$ cat src/rtl/ir_pkg.sv
// ir_pkg
// Shared definitions for the IR link: letter width, default queue depth,
// transmitter acknowledge window and the letter scheduler state encoding.
// Used by both the transmitter-side scheduler and the receiver side.
package ir_pkg;

   localparam int IR_LETTER_W      = 5;   // 0..25 = A..Z
   localparam int IR_DEPTH         = 16;
   localparam int IR_BUSY_WAIT_MAX = 8;

   typedef enum logic [1:0] {
      IDLE      = 2'd0,
      LAUNCH    = 2'd1,
      WAIT_BUSY = 2'd2,
      WAIT_DONE = 2'd3
   } sched_state_t;

endpackage

$ cat src/rtl/letter_ring_buffer.sv
// letter_ring_buffer
// Circular letter queue with separate occupancy counter.
// Ports:
//   clk_in, rst_in      clock, async active-low reset
//   flush               synchronous clear of pointers and count
//   push, wr_data       enqueue request and letter
//   pop                 dequeue request (caller never pops when empty)
//   rd_data             letter at the read pointer (valid when !empty)
//   count, empty, full  occupancy status, all from the registered count
//   dropped             push refused this cycle (full with no pop)
module letter_ring_buffer #(
   parameter int DEPTH    = 16,
   parameter int LETTER_W = 5
) (
   input  logic                       clk_in,
   input  logic                       rst_in,
   input  logic                       flush,
   input  logic                       push,
   input  logic [LETTER_W-1:0]        wr_data,
   input  logic                       pop,
   output logic [LETTER_W-1:0]        rd_data,
   output logic [$clog2(DEPTH+1)-1:0] count,
   output logic                       empty,
   output logic                       full,
   output logic                       dropped
);

   localparam int PTR_W = $clog2(DEPTH);
   localparam int CNT_W = $clog2(DEPTH+1);

   logic [LETTER_W-1:0] mem [DEPTH];
   logic [PTR_W-1:0]    wr_ptr;
   logic [PTR_W-1:0]    rd_ptr;
   logic                push_ok;

   assign empty   = (count == '0);
   assign full    = (count == CNT_W'(DEPTH));
   // A simultaneous pop frees the slot, so a push into a full queue is
   // still accepted when a pop happens in the same cycle.
   assign push_ok = push && (!full || pop);
   assign dropped = push && full && !pop;
   assign rd_data = mem[rd_ptr];

   always_ff @(posedge clk_in or negedge rst_in) begin
      if (!rst_in) begin
         wr_ptr <= '0;
         rd_ptr <= '0;
         count  <= '0;
      end else if (flush) begin
         wr_ptr <= '0;
         rd_ptr <= '0;
         count  <= '0;
      end else begin
         if (push_ok) wr_ptr <= wr_ptr + PTR_W'(1);
         if (pop)     rd_ptr <= rd_ptr + PTR_W'(1);
         case ({push_ok, pop})
            2'b10:   count <= count + CNT_W'(1);
            2'b01:   count <= count - CNT_W'(1);
            default: count <= count;
         endcase
      end
   end

   // Storage needs no reset; the pointers define what is valid.
   always_ff @(posedge clk_in) begin
      if (!flush && push_ok) mem[wr_ptr] <= wr_data;
   end

endmodule

$ cat src/rtl/ir_letter_scheduler.sv
// ir_letter_scheduler
// Queues Enigma letters and releases them one at a time to the IR
// transmitter, pacing on the transmitter busy flag.
// Ports:
//   clk_in, rst_in               100 MHz clock, async active-low reset
//   letter_valid_in, letter_in   encoder valid level and letter; push on rising edge
//   flush_in                     synchronous clear of queue, FSM and sticky flags
//   tx_busy_in                   transmitter busy
//   tx_valid_out, tx_data_out    one-cycle launch strobe and held letter
//   count_out, empty_out, full_out  queue occupancy
//   overflow_out                 sticky: a push was dropped while full
//   no_ack_out                   sticky: busy never rose after a launch
//
// state     | meaning
// IDLE      | waiting for a queued letter and an idle transmitter
// LAUNCH    | strobe is high this cycle; arm the acknowledge timer
// WAIT_BUSY | waiting for busy to rise; timeout sets no_ack_out
// WAIT_DONE | transmitter busy; wait for it to drop
module ir_letter_scheduler
   import ir_pkg::*;
#(
   parameter int DEPTH         = IR_DEPTH,
   parameter int LETTER_W      = IR_LETTER_W,
   parameter int BUSY_WAIT_MAX = IR_BUSY_WAIT_MAX
) (
   input  logic                       clk_in,
   input  logic                       rst_in,
   input  logic                       letter_valid_in,
   input  logic [LETTER_W-1:0]        letter_in,
   input  logic                       flush_in,
   input  logic                       tx_busy_in,
   output logic                       tx_valid_out,
   output logic [LETTER_W-1:0]        tx_data_out,
   output logic [$clog2(DEPTH+1)-1:0] count_out,
   output logic                       empty_out,
   output logic                       full_out,
   output logic                       overflow_out,
   output logic                       no_ack_out
);

   localparam int TMR_W = (BUSY_WAIT_MAX > 1) ? $clog2(BUSY_WAIT_MAX) : 1;

   sched_state_t        state;
   logic [TMR_W-1:0]    timer;
   logic                prev_valid;
   logic                push;
   logic                pop;
   logic                dropped;
   logic [LETTER_W-1:0] rd_data;

   // prev_valid resets low, so a valid level already high out of reset
   // is taken as a push.
   assign push = letter_valid_in && !prev_valid && !flush_in;
   assign pop  = (state == IDLE) && !empty_out && !tx_busy_in && !flush_in;

   always_ff @(posedge clk_in or negedge rst_in) begin
      if (!rst_in) prev_valid <= 1'b0;
      else         prev_valid <= letter_valid_in;
   end

   letter_ring_buffer #(
      .DEPTH    (DEPTH),
      .LETTER_W (LETTER_W)
   ) u_ring (
      .clk_in  (clk_in),
      .rst_in  (rst_in),
      .flush   (flush_in),
      .push    (push),
      .wr_data (letter_in),
      .pop     (pop),
      .rd_data (rd_data),
      .count   (count_out),
      .empty   (empty_out),
      .full    (full_out),
      .dropped (dropped)
   );

   // The acknowledge timer counts down from BUSY_WAIT_MAX-1; reaching
   // zero without busy is the timeout, giving BUSY_WAIT_MAX cycles in
   // WAIT_BUSY.
   always_ff @(posedge clk_in or negedge rst_in) begin
      if (!rst_in) begin
         state        <= IDLE;
         timer        <= '0;
         tx_valid_out <= 1'b0;
         tx_data_out  <= '0;
         overflow_out <= 1'b0;
         no_ack_out   <= 1'b0;
      end else if (flush_in) begin
         state        <= IDLE;
         timer        <= '0;
         tx_valid_out <= 1'b0;
         overflow_out <= 1'b0;
         no_ack_out   <= 1'b0;
      end else begin
         if (dropped) overflow_out <= 1'b1;
         case (state)
            IDLE: begin
               if (pop) begin
                  tx_data_out  <= rd_data;
                  tx_valid_out <= 1'b1;
                  state        <= LAUNCH;
               end
            end
            LAUNCH: begin
               tx_valid_out <= 1'b0;
               timer        <= TMR_W'(BUSY_WAIT_MAX - 1);
               state        <= WAIT_BUSY;
            end
            WAIT_BUSY: begin
               if (tx_busy_in) begin
                  state <= WAIT_DONE;
               end else if (timer == '0) begin
                  no_ack_out <= 1'b1;
                  state      <= IDLE;
               end else begin
                  timer <= timer - TMR_W'(1);
               end
            end
            WAIT_DONE: begin
               if (!tx_busy_in) state <= IDLE;
            end
            default: state <= IDLE;
         endcase
      end
   end

endmodule

$ cat config.mk
export PLATFORM = ihp-sg13g2
export DESIGN_NAME = ir_letter_scheduler
export DESIGN_NICKNAME = d
export VERILOG_FILES = /design/src/rtl/ir_pkg.sv /design/src/rtl/letter_ring_buffer.sv /design/src/rtl/ir_letter_scheduler.sv
export SDC_FILE = /design/constraint.sdc
export NUM_CORES = 1
export LEC_CHECK = 0
export BUFFER_PORTS_ARGS = -buffer_cell sg13g2_buf_1
export CORE_MARGIN = 30
export CORE_UTILIZATION = 45
export DETAILED_ROUTE_END_ITERATION = 10
export HOLD_SLACK_MARGIN = 0.02
export PLACE_DENSITY = 0.72
export SLEW_MARGIN = 40
export SYNTH_ARGS = -nofsm -noshare
export SYNTH_HDL_FRONTEND = slang
export SYNTH_SLANG_ARGS = --single-unit
$ cat constraint.sdc
create_clock -name clk_in -period 1.91 [get_ports clk_in]
set_input_delay 0.191 -clock clk_in [delete_from_list [all_inputs] [get_ports clk_in]]
set_output_delay 0.191 -clock clk_in [all_outputs]
set_load 0.05 [all_outputs]
==> metrics.yaml, run 1 <==
outcome:
  status: "complete, but fails checks"
  violations: "max-fanout violations"
grt:
  grt_max_degree: 17
  grt_pass1_vias: 3528
  grt_overflow: 0
  grt_first_pass_wirelength_mm: 24.9
  grt_usage: 0.0523
  grt_antenna_before_repair: 0
routing:
  wl_per_cell_um: 30.4
  viasPerCell: 6.45
  wl_mm: 15.8
  wl_metal2_mm: 8.01
  remaining_drc_errors: 0
  vias: 3355
  dr_wl_metal3_mm: 7.06
  drt_iter0_markers: 143
  wl_metal4_um: 761
  drtPass1Iterations: 4
  antenna_left: 0
finish:
  syn2layout_area_growth_pct: 13.9
  regArea_sq_um: 5240
  fillCellCount: 1089
  antenna_cells: 0
  design_area_sq_um: 10900
  drive_above_1_share: 0.0538
  fin_nets: 527
  multi_input_area_sq_um: 3790
logic_synthesis:
  ys_seq_area_frac: 0.549
  synth.most_common_cell: "dfrbpq_1"
  synthFlopType: "dfrbpq_1"
  synth_top_cells_by_count: "dfrbpq_1 (107), mux2_1 (90), mux4_1 (23), buf_1 (21), nor2_1 (20)"
  synth_cell_types: 33
  synth.largest_area_cell: "dfrbpq_1"
  synth_top_area_frac: 0.549
  synth_area_leaders: "dfrbpq_1 (55%), mux2_1 (17%), mux4_1 (9.2%), o21ai_1 (1.8%), buf_1 (1.6%)"
  yosys_register_bits: 107
  syn_inst: 405
  ys_warn_count: 1
  syn_avg_cell_area_sq_um: 23.6
  synthesis.area_sq_um: 9550
floorplanning:
  dieWidth_um: 206
  core_sq_um: 20800
  start_util: 0.459
  rows: 38
  n_tap_cell: 0
  ioPinCount: 25
  fp.dieH_um: 206
  die-area_sq_um: 42300
sta:
  rsz0062_at_grt: "false"
  setup_viol: 0
  tightest_slew_ns: 0.684
  drv_fanout: 1
  timing.final.crit_share: 0.861
  slew_headroom: 0.727
  fin_skew_ns: 0.00501
  fin_setup_tns_ns: 0
  min_period_ns: 1.64
  hold_viol_final: 0
  fmax_mhz: 608
  slew_violations: 0
cts:
  cts_tree: "done"
  clk_latency_ns: 0.29
  tritoncts_num_sinks: 107
  cts_buffers: 17
  htreeDepth: 4
  path_clk_slew_ns: 0.03
  cts_root_buffer: "buf_8"
  clock_path_buffers: 2
flow_run:
  drv_cap: 0
critical_path:
  path_buf_inv: 2
  critical_path.cell_chain: "dlygate4sd3_1 -> buf_1 -> nand2b_1 -> nor2_2 -> nand4_1 -> mux2_1"
  crit_type: "in -> reg"
  cp_data_arrival_time_ns: 1.82
  critPathTopFamily: "simple AND/OR/NAND/NOR gates"
  crit_required_ns: 2.08
  crit_path_end_kind: "register"
  cp_num_cells: 6
  start_kind: "input port"
  crit_path_top_delay_cell: "nand4_1"
  crit_fanout: 6
  slowest_delay_ns: 0.60
  ff2ff_path_depth: 4
  r2r_setup_slack_ns: 0.33
power_and_ir_drop:
  max-vdd-ir-drop_mv: 9.18
  p_per_area_nw_per_um2: 571
  p_leak_nw: 691
place:
  io_buffer_count: 24
  place.gp.congestion: 0.519
  placed_area_sq_um: 10100
  dp_hpwl_mm: 11.8
min_path:
  min_path_cells: 2
  hold_class: "in -> reg"
-- report_power, final --
group          internal (mW)  total (mW)  switching, mW
Combinational          0.411       0.916          0.504
Clock                   1.26        1.90          0.635
Sequential              3.30        3.39         0.0946
Total                   4.97        6.20           1.23
-- registers in the layout, summed over array words and instances, names as in the netlist, 2 cells and up --
signal and cells:
u_ring.mem 80, tx_data_out 5, u_ring.count 5, u_ring.rd_ptr 4
u_ring.wr_ptr 4, timer 3, state 2
-- worst paths after layout --
check                                         endpoint                   start
max                         u_ring.mem[8][1]$_DFFE_PP_         letter_valid_in
min                        u_ring.mem[12][2]$_DFFE_PP_            letter_in[2]
max reg2reg                 u_ring.mem[8][1]$_DFFE_PP_    state[1]$_DFFE_PN0P_
min reg2reg                     no_ack_out$_DFFE_PN0P_  no_ack_out$_DFFE_PN0P_
max in group asynchronous       no_ack_out$_DFFE_PN0P_                  rst_in
min in group asynchronous  u_ring.count[0]$_DFFE_PN0P_                  rst_in
-- final cells by class --
cell class	count	area share
clock buffer	17	0.0689
tie	80	0.0534
inverter	11	0.00551
multi-input combinational	244	0.349
clock inverter	5	0.00250
timing repair buffer	56	0.0390
sequential	107	0.482
-- cells by family (layout without fill, tap and decap cells) --
family                 Yosys count  count (layout)  synth area share
XOR/XNOR                         3               3           0.00456
flip-flops                     107             107             0.549
multiplexers                   113             113             0.263
AND/OR/NAND/NOR                 94              94            0.0937
buffers and inverters           53              89            0.0534
AO/OA/AOI/OAI                   34              34            0.0359
other                            1              80          0.000760
-- timing repair --
item / 4_1_cts / 5_1_grt
endpoints found under the hold margin: 1 / 0
endpoints found under the setup margin: 0 / 0
hold buffers: 1 / 0
setup buffers: 0 / 0
resized for setup: 0 / 0
-- metrics by stage --
step | util | power (mW) | hold WS [ns] | cells | worst slack (ns)
floorplan | - | 4.16 | 0.223 | 484 | 0.473
global placement | 0.484 | 4.32 | 0.272 | 497 | 0.321
finish | 0.522 | 6.20 | 0.128 | 520 | 0.266
global route | 0.522 | 6.40 | 0.104 | 520 | 0.160
detailed placement | 0.484 | 4.34 | 0.277 | 497 | 0.291
CTS | 0.522 | 6.23 | 0.0915 | 520 | 0.270
-- worst register-to-register path: stages (launching register included) --
cell	delay [ns]
dfrbpq_1	0.24
or3_1	0.23
nand3_1	0.15
nand4_1	0.58
mux2_1	0.26
-- cell usage in the layout, fill, tap and decap left out, drive strengths merged --
master / count
mux4: 23
nand2b: 9
nand3: 9
nor4: 4
dlygate4sd3: 1
inv: 16
mux2: 90
a21oi: 7
buf: 72
or4: 3
nand2: 17
a221oi: 5
nor2b: 3
o21ai: 19
nor2: 21
or3: 4
and4: 4
or2: 6
dfrbpq: 107
nand3b: 1
nand4: 2
xnor2: 3
a21o: 1
nor3: 6
and2: 5
tiehi: 80
a22oi: 2
-- layer usage --
metal / global-route usage / part of all wire / vias to the layer above
Metal3: 0.0847 / 0.45 / 103
Metal2: 0.126 / 0.51 / 1544
Metal5: 0 / 0 / -
Metal4: 0.00313 / 0.048 / 0
Metal1: - / - / 1708
(Power assumes the default switching activity.)
==> run 2: changes to the inputs <==
--- a/config.mk
+++ b/config.mk
@@ -6,7 +6,7 @@
 export NUM_CORES = 1
 export LEC_CHECK = 0
 export BUFFER_PORTS_ARGS = -buffer_cell sg13g2_buf_1
-export CORE_MARGIN = 30
+export CORE_MARGIN = 22
 export CORE_UTILIZATION = 45
 export DETAILED_ROUTE_END_ITERATION = 10
 export HOLD_SLACK_MARGIN = 0.02
==> metrics.yaml, run 2 (synthesis results as in run 1) <==
sta:
  hold_viol_final: 0  # unchanged
  drv_fanout: 1  # unchanged
  timing.final.crit_share: 0.851  # -0.0103
  min_period_ns: 1.62  # -0.0196 ns
  slew_headroom: 0.726  # -0.000991
  fin_skew_ns: 0.0152  # +0.0102 ns
  holdWs_ns: 0.0997  # -0.0279 ns
  fmax_mhz: 615  # +1.2%
  rsz0062_at_grt: "false"
  fin_setup_tns_ns: 0  # unchanged
  tightest_slew_ns: 0.687  # +0.00248 ns
  setup_viol: 0  # unchanged
  fin_ws_ns: 0.285  # +0.0196 ns
  slew_violations: 0  # unchanged
finish:
  antenna_cells: 0  # unchanged
  final_common_cell: "dfrbpq_1"
  reg_top3: "u_ring.mem x80, tx_data_out x5, u_ring.count x5"
  fin_nets: 525  # -0.38%
  largest_register: "u_ring.mem"
  largest_register_ffs: 80  # unchanged
  design_area_sq_um: 10900  # -0.15%
  mostFrequentLayoutCells: "dfrbpq_1 (107), mux2_1 (90), tiehi (80), buf_1 (49), mux4_1 (23)"
  drive_above_1_share: 0.0579  # +0.00407
  syn2layout_area_growth_pct: 13.7
floorplanning:
  ioPinCount: 25  # unchanged
  core_sq_um: 20900  # +0.33%
  start_util: 0.457  # -0.00151
  rows: 38  # unchanged
  fp.dieH_um: 190  # -7.8%
  n_tap_cell: 0  # unchanged
  die-area_sq_um: 36000  # -15%
  dieWidth_um: 190  # -7.8%
cts:
  cts_setup_buffers: 0  # unchanged
  clock_path_buffers: 2  # unchanged
  cts_buffers: 17  # unchanged
  cts_tree: "done"
  tritoncts_num_sinks: 107  # unchanged
  clk_latency_ns: 0.31  # +0.02 ns
  htreeDepth: 4  # unchanged
  path_clk_slew_ns: 0.03  # about the same
  cts_root_buffer: "buf_8"
routing:
  wl_per_cell_um: 29.9  # -1.8%
  wl_mm: 15.5  # -2.2%
  remaining_drc_errors: 0  # unchanged
  vias: 3264  # -2.7%
  antenna_left: 0  # unchanged
  drtPass1Iterations: 4  # unchanged
  drt_iter0_markers: 126  # -12%
  dr_wl_metal3_mm: 7.00  # -0.79%
  wl_metal4_um: 223  # -71%
  top_layer: "Metal4"
  wl_metal2_mm: 8.26  # +3.1%
  viasPerCell: 6.30  # -2.3%
place:
  io_buffer_count: 24  # unchanged
  place.gp.congestion: 0.503  # -3.1%
  placed_area_sq_um: 10100  # -0.16%
  post-place-ws_ns: 0.294  # +0.00297 ns
  dp_hpwl_mm: 11.4  # -2.8%
outcome:
  status: "complete, but fails checks"
  violations: "max-fanout violations"
min_path:
  hp-start: "letter_in[2]"
  hold_class: "in -> reg"
grt:
  grt_pass1_vias: 3427  # -2.9%
  grt_antenna_before_repair: 0  # unchanged
  grt_first_pass_wirelength_mm: 23.9  # -4.1%
  grt_usage: 0.0594  # +0.00709
  grt_overflow: 0  # unchanged
  grt_max_degree: 17  # unchanged
power_and_ir_drop:
  p_per_area_nw_per_um2: 572  # +0.24%
  p_leak_nw: 693  # +0.42%
  total_power_mw: 6.21  # about the same
  max-vdd-ir-drop_mv: 15.7  # +71%
critical_path:
  crit_type: "in -> reg"
  crit_path_start: "letter_valid_in"
  start_kind: "input port"
  crit_required_ns: 2.09  # about the same
  r2r_start: "state[1]$_DFFE_PN0P_"
  cp_data_arrival_time_ns: 1.80  # -0.02 ns
  crit_fanout: 6  # unchanged
  crit_path_end_kind: "register"
flow_run:
  drv_cap: 0  # unchanged
run 2: routing by layer:
layer / vias to the layer above / global-route usage
Metal5: - / 0
Metal4: 0 / 0
Metal3: 52 / 0.0953
Metal2: 1514 / 0.148
Metal1: 1698 / -
run 2: what timing repair did:
action                    4_1_cts  5_1_grt
gates resized for setup         0        0
hold endpoints to repair        1        0
hold buffers                    1        0
run 2: cell type report:
| class | count | area [sq um] |
|---|---|---|
| fillers | 1099 | 10000 |
| clock inverters | 5 | 27.2 |
| tie cells | 80 | 581 |
| multi-input cells | 244 | 3790 |
| flip-flops and latches | 107 | 5240 |
| inverters | 11 | 59.9 |
| clock buffers | 17 | 749 |
| repair buffers | 54 | 408 |
run 2: worst max-delay path, cell delays in order:
cell	delay [ns]
dlygate4sd3_1	0.34
buf_1	0.08
nand2b_1	0.16
nor2_2	0.16
nand4_1	0.60
mux2_1	0.27
run 2: per-stage QoR:
| stage | util | std cells |
|---|---|---|
| 5_1_grt | 0.520 | 518 |
| 3_3_place_gp | 0.482 | 495 |
| 4_1_cts | 0.520 | 518 |
| 6_report | 0.520 | 518 |
| 2_1_floorplan | - | 484 |
| 3_5_place_dp | 0.482 | 495 |
run 2: where the power goes:
group	switching, mW	total (mW)	internal (mW)
registers	0.0947	3.39	3.30
clock network	0.644	1.91	1.26
logic	0.501	0.911	0.410
total	1.24	6.21	4.97
run 2: path summary, 6_finish.rpt:
| kind | end | slack [ns] | cells past startpoint |
|---|---|---|---|
| hold / removal | u_ring.mem[6][2]$_DFFE_PP_ | 0.1 | 2 |
| setup / recovery | u_ring.mem[8][1]$_DFFE_PP_ | 0.29 | 6 |
| max in group asynchronous | u_ring.wr_ptr[2]$_DFFE_PN0P_ | 1.21 | 3 |
| min in group asynchronous | prev_valid$_DFF_PN0_ | 0.19 | 1 |
| setup reg to reg | u_ring.mem[8][1]$_DFFE_PP_ | 0.34 | 4 |
| hold reg to reg | no_ack_out$_DFFE_PN0P_ | 0.28 | 2 |
==> run 3: changes to the inputs <==
--- a/config.mk
+++ b/config.mk
@@ -10,6 +10,7 @@
 export CORE_UTILIZATION = 45
 export DETAILED_ROUTE_END_ITERATION = 10
 export HOLD_SLACK_MARGIN = 0.02
+export MAX_ROUTING_LAYER = Metal4
 export PLACE_DENSITY = 0.72
 export SLEW_MARGIN = 40
 export SYNTH_ARGS = -nofsm -noshare
==> metrics.yaml, run 3 (synthesis results as in run 1) <==
critical_path:
  crit_path_top_delay_cell: "nand4_1"
  start_kind: "input port"
  cp_data_arrival_time_ns: 1.81  # about the same
  r2r_setup_slack_ns: 0.33  # about the same
  crit_required_ns: 2.09  # about the same
  critPathCapture: "u_ring.mem[8][1]$_DFFE_PP_"
  crit_path_start: "letter_valid_in"
  r2r_start: "state[1]$_DFFE_PN0P_"
  crit_path_end_kind: "register"
  slowest_delay_ns: 0.60  # about the same
  crit_type: "in -> reg"
  crit_fanout: 6  # unchanged
  ff2ff_path_depth: 4  # unchanged
  r2r_end: "u_ring.mem[8][1]$_DFFE_PP_"
  critical_path.cell_chain: "dlygate4sd3_1 -> buf_1 -> nand2b_1 -> nor2_2 -> nand4_1 -> mux2_1"
grt:
  grt_overflow: 0  # unchanged
  grt_antenna_before_repair: 0  # unchanged
  grt_pass1_vias: 3434  # +0.20%
  grt_max_degree: 17  # unchanged
  grt_first_pass_wirelength_mm: 24.0  # +0.48%
  grt-busiest-layer: "Metal2"
  grt_usage: 0.0826  # +0.0232
  use_metal4: 0  # unchanged
  use_metal2: 0.149  # +0.000999
  use_metal3: 0.0948  # -0.000479
min_path:
  hold_class: "in -> reg"
sta:
  fin_setup_tns_ns: 0  # unchanged
  timing.final.crit_share: 0.857  # +0.00634
  fin_skew_ns: 0.0148  # -0.000399 ns
  drv_fanout: 1  # unchanged
  hold_viol_final: 0  # unchanged
  min_period_ns: 1.64  # +0.0121 ns
  rsz0062_at_grt: "false"
  tightest_slew_ns: 0.693  # +0.00591 ns
  setup_viol: 0  # unchanged
  slew_headroom: 0.724  # -0.00236
  slew_violations: 0  # unchanged
  fmax_mhz: 611  # -0.74%
  fin_ws_ns: 0.273  # -0.0121 ns
  holdWs_ns: 0.0995  # -0.000207 ns
floorplanning:
  rows: 38  # unchanged
  fp.dieH_um: 190  # unchanged
  start_util: 0.457  # unchanged
  die-area_sq_um: 36000  # unchanged
  core_sq_um: 20900  # unchanged
  dieWidth_um: 190  # unchanged
  n_tap_cell: 0  # unchanged
  ioPinCount: 25  # unchanged
routing:
  antenna_left: 0  # unchanged
  wl_mm: 15.5  # +0.34%
  remaining_drc_errors: 0  # unchanged
  vias: 3275  # +0.34%
  viasPerCell: 6.32  # +0.34%
  wl_per_cell_um: 30.0  # +0.34%
  drtPass1Iterations: 4  # unchanged
  drt_iter0_markers: 106  # -16%
place:
  io_buffer_count: 24  # unchanged
  post-place-ws_ns: 0.294  # unchanged
  dpl.cell_count: 495  # unchanged
  dp_hpwl_mm: 11.4  # unchanged
  placed_area_sq_um: 10100  # unchanged
  place.gp.congestion: 0.622  # +24%
cts:
  tritoncts_num_sinks: 107  # unchanged
  cts_root_buffer: "buf_8"
  cts_buffers: 17  # unchanged
  clk_latency_ns: 0.30  # about the same
  cts.hold.buffers_added: 1  # unchanged
  cts_tree: "done"
  clock_path_buffers: 2  # unchanged
  cts_resized: 0  # unchanged
  path_clk_slew_ns: 0.03  # about the same
  cts_setup_buffers: 0  # unchanged
  htreeDepth: 4  # unchanged
finish:
  largest_register_ffs: 80  # unchanged
  final_common_cell: "dfrbpq_1"
  largest_register: "u_ring.mem"
  design_area_sq_um: 10900  # unchanged
  fin_cells: 518  # unchanged
  antenna_cells: 0  # unchanged
  reg_top3: "u_ring.mem x80, tx_data_out x5, u_ring.count x5"
  drive_above_1_share: 0.0579  # unchanged
  post-route-util: 0.520  # unchanged
  mostFrequentLayoutCells: "dfrbpq_1 (107), mux2_1 (90), tiehi (80), buf_1 (49), mux4_1 (23)"
  syn2layout_area_growth_pct: 13.7  # unchanged
  fin_nets: 525  # unchanged
outcome:
  violations: "max-fanout violations"
  status: "complete, but fails checks"
power_and_ir_drop:
  total_power_mw: 6.21  # about the same
  p_leak_nw: 693  # unchanged
  p_per_area_nw_per_um2: 572  # about the same
  max-vdd-ir-drop_mv: 15.7  # -0.13%
flow_run:
  drv_cap: 0  # unchanged
==> run 3: cell counts in the layout (fill, tap and decap cells not counted) <==
Identical to the previous run, type by type.
==> run 3: worst min path at each step <==
stage,start,to,depth (start not counted)
finish,letter_in[2],u_ring.mem[6][2]$_DFFE_PP_,2
floorplan,letter_valid_in,prev_valid$_DFF_PN0_,0
CTS,letter_in[2],u_ring.mem[6][2]$_DFFE_PP_,2
global placement,no_ack_out$_DFFE_PN0P_,no_ack_out$_DFFE_PN0P_,2
global route,letter_in[2],u_ring.mem[6][2]$_DFFE_PP_,2
detailed placement,no_ack_out$_DFFE_PN0P_,no_ack_out$_DFFE_PN0P_,2
==> run 3: critical path, delay by kind of cell <==
kind,cells,cell delay (ns)
mux,1,0.27
buf+inv,2,0.42
simple gates,3,0.92
==> run 3: layer usage <==
layer   wire length, um  part of all wire
Metal2             8300              0.53
Metal3             7040              0.45
Metal4              193             0.012
Metal5                0                 0
==> run 3: final cells by class <==
| class | count | area, sq um |
|---|---|---|
| Fill cell | 1099 | 10000 |
| Clock inverter | 5 | 27.2 |
| Multi-Input combinational cell | 244 | 3790 |
| Tie cell | 80 | 581 |
| Timing Repair Buffer | 54 | 408 |
| Clock buffer | 17 | 749 |
| Sequential cell | 107 | 5240 |
| Inverter | 11 | 59.9 |
==> run 3: where the power goes <==
| group | total, mW | internal (mW) | switching, mW |
|---|---|---|---|
| Clock | 1.90 | 1.26 | 0.641 |
| Sequential | 3.39 | 3.30 | 0.0961 |
| Combinational | 0.911 | 0.410 | 0.501 |
